--- config.mk ---
export PLATFORM = asap7
export DESIGN_NAME = conv_window_gen
export DESIGN_NICKNAME = d
export VERILOG_FILES = /design/src/rtl/conv_window_gen.sv
export SDC_FILE = /design/constraint.sdc
export NUM_CORES = 1
export LEC_CHECK = 0
export BUFFER_PORTS_ARGS = -buffer_cell BUFx2_ASAP7_75t_R
export CORE_MARGIN = 2.5
export CORE_UTILIZATION = 55
export CORNER = BC
export DETAILED_ROUTE_END_ITERATION = 10
export MAX_ROUTING_LAYER = M5
export PLACE_DENSITY = 0.78
export RECOVER_POWER = 50
export REMOVE_ABC_BUFFERS = 1
export SYNTH_ARGS = -nofsm -noshare
export SYNTH_HDL_FRONTEND = slang
export SYNTH_SLANG_ARGS = --single-unit
--- constraint.sdc ---
# times in ps, capacitances in fF
create_clock -name clk -period 200 [get_ports clk]
set_input_delay 40 -clock clk [delete_from_list [all_inputs] [get_ports clk]]
set_output_delay 40 -clock clk [all_outputs]
set_load 2 [all_outputs]
--- src/rtl/conv_window_gen.sv ---
// conv_window_gen: raster pixel stream to 3x3 sliding window.
// Two line buffers plus per-row column shifters, valid windows only.
module conv_window_gen #(
  parameter int IMG_W = 8,
  parameter int IMG_H = 8
) (
  input  logic        clk,
  input  logic        rst_n,
  input  logic [31:0] s_data,
  input  logic        s_valid,
  output logic        s_ready,
  output logic [31:0] win0,
  output logic [31:0] win1,
  output logic [31:0] win2,
  output logic [31:0] win3,
  output logic [31:0] win4,
  output logic [31:0] win5,
  output logic [31:0] win6,
  output logic [31:0] win7,
  output logic [31:0] win8,
  output logic        m_valid,
  input  logic        m_ready,
  output logic        frame_done
);

  localparam int CW = $clog2(IMG_W);
  localparam int RW = $clog2(IMG_H);

  logic [CW-1:0] col_q, col_d;
  logic [RW-1:0] row_q, row_d;

  logic [31:0] lb1_q [IMG_W];
  logic [31:0] lb2_q [IMG_W];
  logic [31:0] lb1_rd, lb2_rd;

  // [0] holds column c-2, [1] column c-1; live input is column c
  logic [31:0] top_q [2];
  logic [31:0] mid_q [2];
  logic [31:0] cur_q [2];

  logic [31:0] win_q [9];
  logic [31:0] win_d [9];

  logic mv_q, mv_d;
  logic fd_q, fd_d;
  logic acc, col_end, row_end, produce;

  assign s_ready = !mv_q || m_ready;
  assign acc     = s_valid && s_ready;
  assign col_end = col_q == CW'(IMG_W - 1);
  assign row_end = row_q == RW'(IMG_H - 1);
  assign produce = acc && (row_q >= RW'(2))
                       && (col_q >= CW'(2));
  assign lb1_rd  = lb1_q[col_q];
  assign lb2_rd  = lb2_q[col_q];

  // next-state: raster counters, output handshake, window load
  always_comb begin
    col_d = col_q;
    row_d = row_q;
    if (acc) begin
      if (col_end) begin
        col_d = '0;
        row_d = row_end ? '0 : row_q + RW'(1);
      end else begin
        col_d = col_q + CW'(1);
      end
    end
    if (produce)      mv_d = 1'b1;
    else if (m_ready) mv_d = 1'b0;
    else              mv_d = mv_q;
    fd_d = acc && col_end && row_end;
    win_d = win_q;
    if (produce) begin
      win_d[0] = top_q[0];
      win_d[1] = top_q[1];
      win_d[2] = lb2_rd;
      win_d[3] = mid_q[0];
      win_d[4] = mid_q[1];
      win_d[5] = lb1_rd;
      win_d[6] = cur_q[0];
      win_d[7] = cur_q[1];
      win_d[8] = s_data;
    end
  end

  // line buffers shift down one row per accepted pixel; no reset needed
  always_ff @(posedge clk) begin
    if (acc) begin
      lb2_q[col_q] <= lb1_rd;
      lb1_q[col_q] <= s_data;
    end
  end

  // control, column shifters and registered window outputs
  always_ff @(posedge clk or negedge rst_n) begin
    if (!rst_n) begin
      col_q <= '0;
      row_q <= '0;
      mv_q  <= 1'b0;
      fd_q  <= 1'b0;
      for (int i = 0; i < 2; i++) begin
        top_q[i] <= '0;
        mid_q[i] <= '0;
        cur_q[i] <= '0;
      end
      for (int i = 0; i < 9; i++) win_q[i] <= '0;
    end else begin
      col_q <= col_d;
      row_q <= row_d;
      mv_q  <= mv_d;
      fd_q  <= fd_d;
      if (acc) begin
        top_q[0] <= top_q[1];
        top_q[1] <= lb2_rd;
        mid_q[0] <= mid_q[1];
        mid_q[1] <= lb1_rd;
        cur_q[0] <= cur_q[1];
        cur_q[1] <= s_data;
      end
      for (int i = 0; i < 9; i++) win_q[i] <= win_d[i];
    end
  end

  assign win0       = win_q[0];
  assign win1       = win_q[1];
  assign win2       = win_q[2];
  assign win3       = win_q[3];
  assign win4       = win_q[4];
  assign win5       = win_q[5];
  assign win6       = win_q[6];
  assign win7       = win_q[7];
  assign win8       = win_q[8];
  assign m_valid    = mv_q;
  assign frame_done = fd_q;

endmodule

==> impl_metrics.toml, run 1 <==
[run_status]
status = "finished with violations"
violations = "negative setup slack"

[die]
die_area_sq_um = 1570
start_util_pct = 55.7
fp.dieH_um = 39.7
fp.dieW_um = 39.7
io-pin-count = 327
row_count = 127
coreArea_sq_um = 1190

[global_routing]
globalRouteOverflowTotal = 0
grt_pass1_wl_um = 23300
grt_max_degree = 47
grt_pass1_vias = 39400
grt_use_total_pct = 15.1

[job]
maxCapViolations = 0

[clock_network]
cts-root-buf = "BUFx8"
cts_buffers = 50
clk_pin_slew_ps = 19
clk_latency_ps = 83
cts.sinks = 1000
cts_tree = "built"
clockBufferDepth = 3
htreeDepth = 2

[synthesis]
ys_types = 36
syn_area_per_cell_sq_um = 0.148
async_flop_share_pct = 48.8
synthFlopType = "DFFHQNx1"
synth_cells = 4463
synth_seq_area_share_pct = 50.6
ys_seq_elements = 1000
netlist_area_sq_um = 661
yosysWarnings = 1

[timing]
worst_pin_slew_ps = 161
fmax_mhz = 4190
setup_slack_ps = -38.6
skew_ps = 10.5
hold_viol_final = 0
tns_ps = -21071
rsz0062_at_grt = "yes"
setup_viol = 988
period_share_pct = 119
period_minus_slack_ps = 239
maxSlewViolCount = 0
relSlewSlack_pct = 49.8

[layout]
nets = 5681
area_growth_pct = 22.5
final_util_pct = 68.2
num-fill-cells = 5323
drive_gt1_share_pct = 39.3
diodes = 0
final_cell_mix = "NAND2x1 (543), AO21x1 (536), DFFHQNx1 (512)"
final_common_cell = "NAND2x1"

[route]
drt_first_pass_iters = 5
drtIter0Drc = 1027
drc = 0
drtAntennaViolNets = 0
vias = 44800
routedWlPerCell_um = 2.68
wirelength_um = 16100
vias_per_cell = 7.47

[setup_path]
required_ps = 272
cp.arrival_ps = 311
cp-start-kind = "flip-flop"
cp-end-kind = "flip-flop"
criticalPathCategory = "reg2reg"
critPathMaxFanout = 21

[power]
max-vdd-ir-drop_uv = 18900
power.density_nw_per_um2 = 55800
leakage_nw = 482

[min_path]
min_path_type = "in2reg"

[placement]
io_buffers = 326
place_hpwl_um = 10400
gp_congestion = 0.618
cells in the mapped netlist, types with 6 or more instances:
cell / number / area share, %
OA21x2: 308 / 4.8
OR4x1: 6 / 0.093
AOI21x1: 97 / 1.7
NOR2x1: 279 / 3.7
AND5x1: 9 / 0.16
BUFx3: 102 / 1.4
AOI22x1: 32 / 0.71
OA31x2: 201 / 6.7
OR2x2: 17 / 0.23
BUFx2: 257 / 2.8
AND2x2: 322 / 4.3
AO21x1: 537 / 7.1
DFFHQNx1: 512 / 23
OAI21x1: 17 / 0.30
INVx1: 422 / 2.8
AND3x1: 17 / 0.23
DFFASRHQNx1: 488 / 28
AO33x2: 16 / 0.35
NAND2x1: 682 / 9.0
AO31x2: 32 / 1.1
BUFx4f: 8 / 0.14
AO32x1: 30 / 0.53
OA211x2: 51 / 0.90
stage by stage:
stage                     total power, mW  std cells  setup slack, ps  hold slack, ps  instance area, sq um
after floorplan                      28.6       4577            -3368            23.1                   652
after global placement               36.4       5611            -42.1            35.9                   731
after detailed placement             36.7       5611            -44.6            36.1                   731
after CTS                            44.1       5918            -28.7           0.202                   791
after global routing                 46.3       6005            -43.2            2.07                   809
final                                45.1       6005            -38.6            5.84                   809
kinds of logic (layout without fill, tap and decap cells):
| group | count (synthesis) | after routing | share of synthesized area, % |
|---|---|---|---|
| compound gates | 1323 | 1323 | 24.2 |
| other cells | 1 | 488 | 0.00662 |
| buf+inv | 796 | 1530 | 7.27 |
| xor+xnor | 6 | 6 | 0.146 |
| simple gates | 1337 | 1340 | 17.8 |
| flops | 1000 | 1000 | 50.6 |
final cells by class:
type | instances | area [sq um] | area share, %
tap | 318 | 9.27 | 1.15
clock buffer | 74 | 20.7 | 2.55
timing repair inverter | 1 | 0.0583 | 0.00721
tie | 488 | 21.3 | 2.64
inverter | 423 | 18.7 | 2.31
sequential | 1000 | 334 | 41.3
timing repair buffer | 1012 | 112 | 13.9
multi-input combinational | 2669 | 291 | 35.9
clock inverter | 20 | 1.76 | 0.218
routing by layer:
layer  up-vias  GRT usage (%)  routed length (um)
M7           -              -                   0
M6           0              -                   0
M5           0           1.69                 364
M4         328           3.00                2100
M3        3132           24.3                8100
M2       25100           27.4                5520
M1       16300              -                   -
power by group:
| group | total (mW) | leakage, nW | switching (mW) | internal [mW] |
|---|---|---|---|---|
| combinational | 22.9 | 324 | 10.8 | 12.1 |
| clock | 5.69 | 21.7 | 2.71 | 2.98 |
| sequential | 16.6 | 137 | 2.69 | 13.9 |
final timing paths:
check	slack, ps	from	cells past startpoint	endpoint
setup / recovery	-39	m_valid	7	lb2_q[1][13]
hold / removal	6	s_data[19]	4	cur_q[19]
setup reg to reg	-39	m_valid	7	lb2_q[1][13]
hold reg to reg	36	lb2_q[7][30]	1	lb2_q[7][30]
max in group asynchronous	84	rst_n	4	win4[9]
min in group asynchronous	50	rst_n	4	mid_q[59]
flip-flops by register name (all words and copies together), names as in the netlist:
signal,flops
lb1_q,256
lb2_q,256
cur_q,64
mid_q,64
top_q,64
win0,32
win1,32
win2,32
win3,32
win4,32
win5,32
win6,32
win7,32
win8,32
col_q,3
row_q,3
frame_done,1
m_valid,1
worst max-delay path, stage by stage (launching register included):
cell,delay [ps]
DFFASRHQNx1,48
OAI21x1,22
BUFx3,25
OR4x2,36
BUFx3,19
BUFx12f,14
AND2x4,24
AO21x1,15
timing repair:
action                                 4_1_cts  5_1_grt
pin swaps                                   49       23
gates resized for setup                    340      207
gates cloned                                50       25
hold buffers                               104        1
endpoints found under the hold margin      377        1
setup buffers                               63       70
setup endpoints to repair                 1034     1125
No activity file was read; power rests on OpenSTA's default activity.
==> run 2: changes to the inputs <==
--- a/config.mk
+++ b/config.mk
@@ -5,13 +5,14 @@
 export SDC_FILE = /design/constraint.sdc
 export NUM_CORES = 1
 export LEC_CHECK = 0
+export ABC_AREA = 1
 export BUFFER_PORTS_ARGS = -buffer_cell BUFx2_ASAP7_75t_R
 export CORE_MARGIN = 2.5
-export CORE_UTILIZATION = 55
+export CORE_UTILIZATION = 61
 export CORNER = BC
 export DETAILED_ROUTE_END_ITERATION = 10
 export MAX_ROUTING_LAYER = M5
-export PLACE_DENSITY = 0.78
+export PLACE_DENSITY = 0.82
 export RECOVER_POWER = 50
 export REMOVE_ABC_BUFFERS = 1
 export SYNTH_ARGS = -nofsm -noshare
==> constraint.sdc (replaced) <==
# times in ps, capacitances in fF
create_clock -name clk -period 270 [get_ports clk]
set_input_delay 54 -clock clk [delete_from_list [all_inputs] [get_ports clk]]
set_output_delay 54 -clock clk [all_outputs]
set_load 2 [all_outputs]
==> run 2 against run 1 <==
Net effect:
- the flow still finishes with violations (negative setup slack)
- cell count rose by 1.4%
- clock power fell by 28%
- sequential power fell by 30%
- count of clock-buffer cells in the layout rose by 2
- critical path depth did not move
- setup slack improved by 22 ps
- sequential share of layout area rose by 2.4 points
==> impl_metrics.toml, run 2 <==
[synthesis]
ys_types = 25
netlist_area_sq_um = 694
synthTopCellsByArea = "DFFASRHQNx1 (27%), DFFHQNx1 (22%), NOR2x1 (13%)"
synthFlopType = "DFFHQNx1"
async_flop_share_pct = 48.8
syn_area_per_cell_sq_um = 0.138
synth_seq_area_share_pct = 48.2
synth.most_common_cell = "NOR2x1"
synth_common_cells = "NOR2x1 (1003), OAI21x1 (717), AO21x1 (686), NAND2x1 (599), DFFHQNx1 (512)"
yosysWarnings = 1
synth_cells = 5024
synth_top_area_cell = "DFFASRHQNx1"
ys_seq_elements = 1000
synth.top_cell.area_share_pct = 26.7

[min_path]
min_path_type = "in2reg"

[placement]
io_buffers = 326
place_hpwl_um = 9820
gp_congestion = 0.594
placed_cells = 5949

[clock_network]
cts_buffers = 50
clk_latency_ps = 83
clk_pin_slew_ps = 16
cts_tree = "built"
htreeDepth = 2
cts-root-buf = "BUFx8"
cts.sinks = 1000
clockBufferDepth = 3

[layout]
final_cell_mix = "NOR2x1 (1001), OAI21x1 (717), AO21x1 (686)"
diodes = 0
seq_area_sq_um = 334
finalNonFillerCells = 6087
drive_gt1_share_pct = 13.6
final_common_cell = "NOR2x1"
nets = 5770
num-fill-cells = 5844
area_growth_pct = 10.1
final_util_pct = 67.8
multi_input_comb_area_sq_um = 313
reg_top3 = "lb1_q x256, lb2_q x256"

[setup_path]
criticalPathCategory = "reg2reg"
cp-start-kind = "flip-flop"
critPathMaxFanout = 51
required_ps = 332
cp-end-kind = "flip-flop"
cp.arrival_ps = 348

[die]
coreArea_sq_um = 1130
fp.dieH_um = 38.7
io-pin-count = 327
die_area_sq_um = 1500
row_count = 124
start_util_pct = 61.6
fp.dieW_um = 38.7

[timing]
fmax_mhz = 3490
relSlewSlack_pct = 35.5
period_minus_slack_ps = 287
skew_ps = 11.2
setup_viol = 23
hold_viol_final = 0
worst_pin_slew_ps = 206
setup_slack_ps = -16.5
tns_ps = -150
rsz0062_at_grt = "no"
maxSlewViolCount = 0
period_share_pct = 106

[run_status]
violations = "negative setup slack"
status = "finished with violations"

[route]
routedWlPerCell_um = 2.43
drc = 0
vias = 45000
drtIter0Drc = 890
drtAntennaViolNets = 0
wl_m3_um = 7270
wirelength_um = 14800
wl_m2_um = 5340
vias_per_cell = 7.39
dr_wl_m4_um = 1840
drt_first_pass_iters = 4

[power]
p_total_mw = 30.3
power.density_nw_per_um2 = 39700
max-vdd-ir-drop_uv = 17900
leakage_nw = 388

[global_routing]
grt_pass1_vias = 40400
grt_use_total_pct = 15.2
grt_max_degree = 77
grt_pass1_wl_um = 22600
globalRouteOverflowTotal = 0

[job]
maxCapViolations = 0
## run 2: changes by cell type in the layout (fill, tap and decap cells not counted), sizes merged, moves of 48 or more
cell,delta
NAND2,-80
AO21,+149
OR2,+48
OA211,-51
INV,-62
OAI21,+700
AND2,-321
BUF,-462
OA21,-253
NOR2,+724
OA31,-201
## run 2: worst max-delay path, cell delays in order (launching register included)
cell and delay [ps]:
DFFASRHQNx1 61, BUFx6f 27, BUFx6f 22, NOR2x1 24, OAI21x1 13, AOI21x1 39, OAI21x1 13, NAND2x1 11
## run 2: cell type report
cell class	instances	area share, %
tap	311	1.19
clock buffer	76	2.63
multi-input combinational	3281	41.0
inverter	365	2.13
tie	488	2.79
timing repair buffer	548	6.21
sequential	1000	43.8
clock inverter	18	0.241
## run 2: routing by layer
metal	track usage, %	part of all wire (%)	vias up
M1	-	-	16900
M2	28.5	36	25000
M3	23.9	49	2805
M4	2.67	12	314
M5	1.91	2.5	0
M6	-	0	0
M7	-	0	-
## run 2: logic make-up (layout without fill, tap and decap cells)
group	after synthesis	after routing	share of synthesized area, %
AO/OA/AOI/OAI	1587	1587	23.7
XOR/XNOR	3	3	0.0693
buffers and inverters	742	1007	6.74
flip-flops	1000	1000	48.2
other	1	488	0.00630
AND/OR/NAND/NOR	1691	1691	21.3
## run 2: where the power goes
group | leakage (nW) | switching (mW) | internal (mW)
Clock | 20.9 | 1.97 | 2.13
Sequential | 134 | 1.87 | 9.85
Combinational | 233 | 8.75 | 5.72
Total | 388 | 12.6 | 17.7
## run 2: final timing paths
path                               from            to  slack, ps  cells past startpoint
setup / recovery               col_q[0]       win5[8]        -17                      7
min in group asynchronous         rst_n      win4[22]         39                      3
hold reg to reg            lb1_q[0][18]  lb1_q[0][18]         36                      1
max in group asynchronous         rst_n      win4[12]        119                      4
setup reg to reg               col_q[0]       win5[8]        -17                      7
hold / removal                  m_ready       m_valid          6                      3
## run 2: through the flow
stage | hold slack, ps | setup slack [ps] | cell area [sq um]
2_1_floorplan | 35.3 | -2041 | 685
3_3_place_gp | 36.0 | 22.9 | 740
3_5_place_dp | 36.2 | 19.9 | 740
4_1_cts | 0.660 | 10.0 | 764
5_1_grt | 3.17 | 1.26 | 764
6_report | 6.34 | -16.5 | 764
## run 2: repair_timing
item	in CTS	in global routing
hold endpoints to repair	345	0
setup buffers	0	7
endpoints found under the setup margin	0	18
hold buffers	37	0
gates resized for setup	0	4
==> run 3: changes to the inputs <==
==> constraint.sdc (replaced) <==
# times in ps, capacitances in fF
create_clock -name clk -period 290 [get_ports clk]
set_input_delay 58 -clock clk [delete_from_list [all_inputs] [get_ports clk]]
set_output_delay 58 -clock clk [all_outputs]
set_load 2 [all_outputs]
==> run 3 against run 2 <==
Net effect:
- the flow still finishes with violations (negative setup slack)
- combinational power decreased by 8%
- sequential share of layout area up 0.33 points
- global-route usage grew 0.11 points
- power fell by 7.3%
- non-clock buffer count down 48
- largest power group unchanged
- register-to-register slack better by 14 ps
- setup slack gained 14 ps
- hold slack better by 6.8 ps
- critical endpoint is now win8[21]
==> impl_metrics.toml, run 3 (synthesis results as in run 2) <==
[run_status]
status = "finished with violations"
violations = "negative setup slack"

[layout]
finish.instance_area_sq_um = 758
finalNonFillerCells = 6037
final_cell_mix = "NOR2x1 (1000), OAI21x1 (717), AO21x1 (686)"
final_common_cell = "NOR2x1"
drive_gt1_share_pct = 12.8
diodes = 0
nets = 5721
area_growth_pct = 9.24
reg_top3 = "lb1_q x256, lb2_q x256"

[die]
fp.dieH_um = 38.7
io-pin-count = 327
die_area_sq_um = 1500
fp.dieW_um = 38.7
coreArea_sq_um = 1130
start_util_pct = 61.6
row_count = 124

[route]
drtIter0Drc = 967
routedWlPerCell_um = 2.48
drtAntennaViolNets = 0
drt_first_pass_iters = 6
vias_per_cell = 7.48
vias = 45200
wl_m3_um = 7390
dr_wl_m4_um = 1860
drc = 0
top_layer = "M5"
wirelength_um = 14900
wl_m2_um = 5400

[setup_path]
critPathMaxFanout = 77
required_ps = 353
cp-end-kind = "flip-flop"
rrSetupSlack_ps = -2
r2r_start = "col_q[1]"
max_stage_delay_ps = 64
cp.depth = 8
r2r_cells = 8
path_cells = "BUFx2, NAND2x1, OA21x2, NAND2x2, BUFx6f, BUFx24, NAND2x1, OA21x2"
cp_slowest_cell = "DFFASRHQNx1"
path_buf_inv = 3
r2r_end = "win8[21]"
crit_family = "buffers and inverters"
cp-start-kind = "flip-flop"
criticalPathCategory = "reg2reg"
cp.arrival_ps = 355

[global_routing]
globalRouteOverflowTotal = 0
grt_pass1_wl_um = 22800
grt_max_degree = 78
grt_pass1_vias = 40200
grt_use_total_pct = 15.3

[timing]
period_minus_slack_ps = 292
setup_viol = 1
hold_viol_final = 0
fmax_mhz = 3420
skew_ps = 11.3
rsz0062_at_grt = "no"
worst_pin_slew_ps = 221
setup_slack_ps = -2.19
maxSlewViolCount = 0
period_share_pct = 101
relSlewSlack_pct = 31.0

[power]
max-vdd-ir-drop_uv = 15700
leakage_nw = 383
p_total_mw = 28.1
power.density_nw_per_um2 = 37000

[clock_network]
htreeDepth = 2
cts_buffers = 49
clk_latency_ps = 83
cts_tree = "built"
clockBufferDepth = 3
clk_pin_slew_ps = 19
cts.sinks = 1000
cts-root-buf = "BUFx8"

[placement]
placed_cells = 5904
io_buffers = 326
place_hpwl_um = 9690
place_area_sq_um = 735
gp_congestion = 0.603

[min_path]
hold_path_end = "win8[5]"
hp-start = "s_data[5]"
min_path_type = "in2reg"
holdPathStages = 3

[job]
maxCapViolations = 0
[run 3: cell types whose count changed in the layout (fill, tap and decap cells not counted), sizes merged]
cell	delta
BUF	-50
CKINVDC	-2
INV	+2
[run 3: worst register-to-register path, stage delays in order, from the launching register on]
cell and delay (ps):
DFFASRHQNx1 64, BUFx2 25, NAND2x1 16, OA21x2 23, NAND2x2 9, BUFx6f 19, BUFx24 30, NAND2x1 69
OA21x2 19
[run 3: metrics by stage]
| step | hold WS (ps) | setup slack, ps | TNS (ps) | util [%] |
|---|---|---|---|---|
| 2_1_floorplan | 35.3 | -2025 | -1433740 | - |
| 3_3_place_gp | 35.9 | 29.7 | 0 | 65.3 |
| 3_5_place_dp | 36.2 | 28.6 | 0 | 65.3 |
| 4_1_cts | 4.03 | 21.0 | 0 | 67.4 |
| 5_1_grt | 6.80 | 4.44 | 0 | 67.3 |
| 6_report | 13.1 | -2.19 | -2.19 | 67.3 |
[run 3: power by group]
part | leakage (nW) | internal, mW | switching (mW)
Sequential | 134 | 9.17 | 1.74
Combinational | 229 | 5.29 | 8.13
Clock | 20.3 | 1.93 | 1.82
Total | 383 | 16.4 | 11.7
[run 3: what timing repair did]
item                                    CTS  global route
endpoints found under the setup margin    0            49
setup buffers                             0             7
hold buffers                             34             0
gates resized for setup                   0             0
endpoints found under the hold margin   261             0
[run 3: worst max-delay path by stage]
stage	startpoint	end	slack [ps]
2_1_floorplan	m_ready	win2[0]	-2025
3_3_place_gp	col_q[0]	lb2_q[6][21]	30
3_5_place_dp	col_q[0]	lb2_q[2][21]	29
4_1_cts	m_valid	s_ready	21
5_1_grt	col_q[1]	lb2_q[1][25]	4
6_report	col_q[1]	win8[21]	-2
[run 3: layout make-up]
class / count / area [sq um]
Clock buffer: 74 / 19.5
Clock inverter: 18 / 1.44
Fill cell: 5854 / 368
Inverter: 365 / 16.3
Multi-Input combinational cell: 3281 / 313
Sequential cell: 1000 / 334
Tap cell: 311 / 9.07
Tie cell: 488 / 21.3
Timing Repair Buffer: 500 / 43.1
[run 3: routing by layer]
| layer | global-route usage [%] | vias up |
|---|---|---|
| M2 | 28.8 | 25200 |
| M6 | - | 0 |
| M7 | - | - |
| M4 | 2.91 | 285 |
| M5 | 1.38 | 0 |
| M3 | 24.2 | 2847 |
| M1 | - | 16800 |
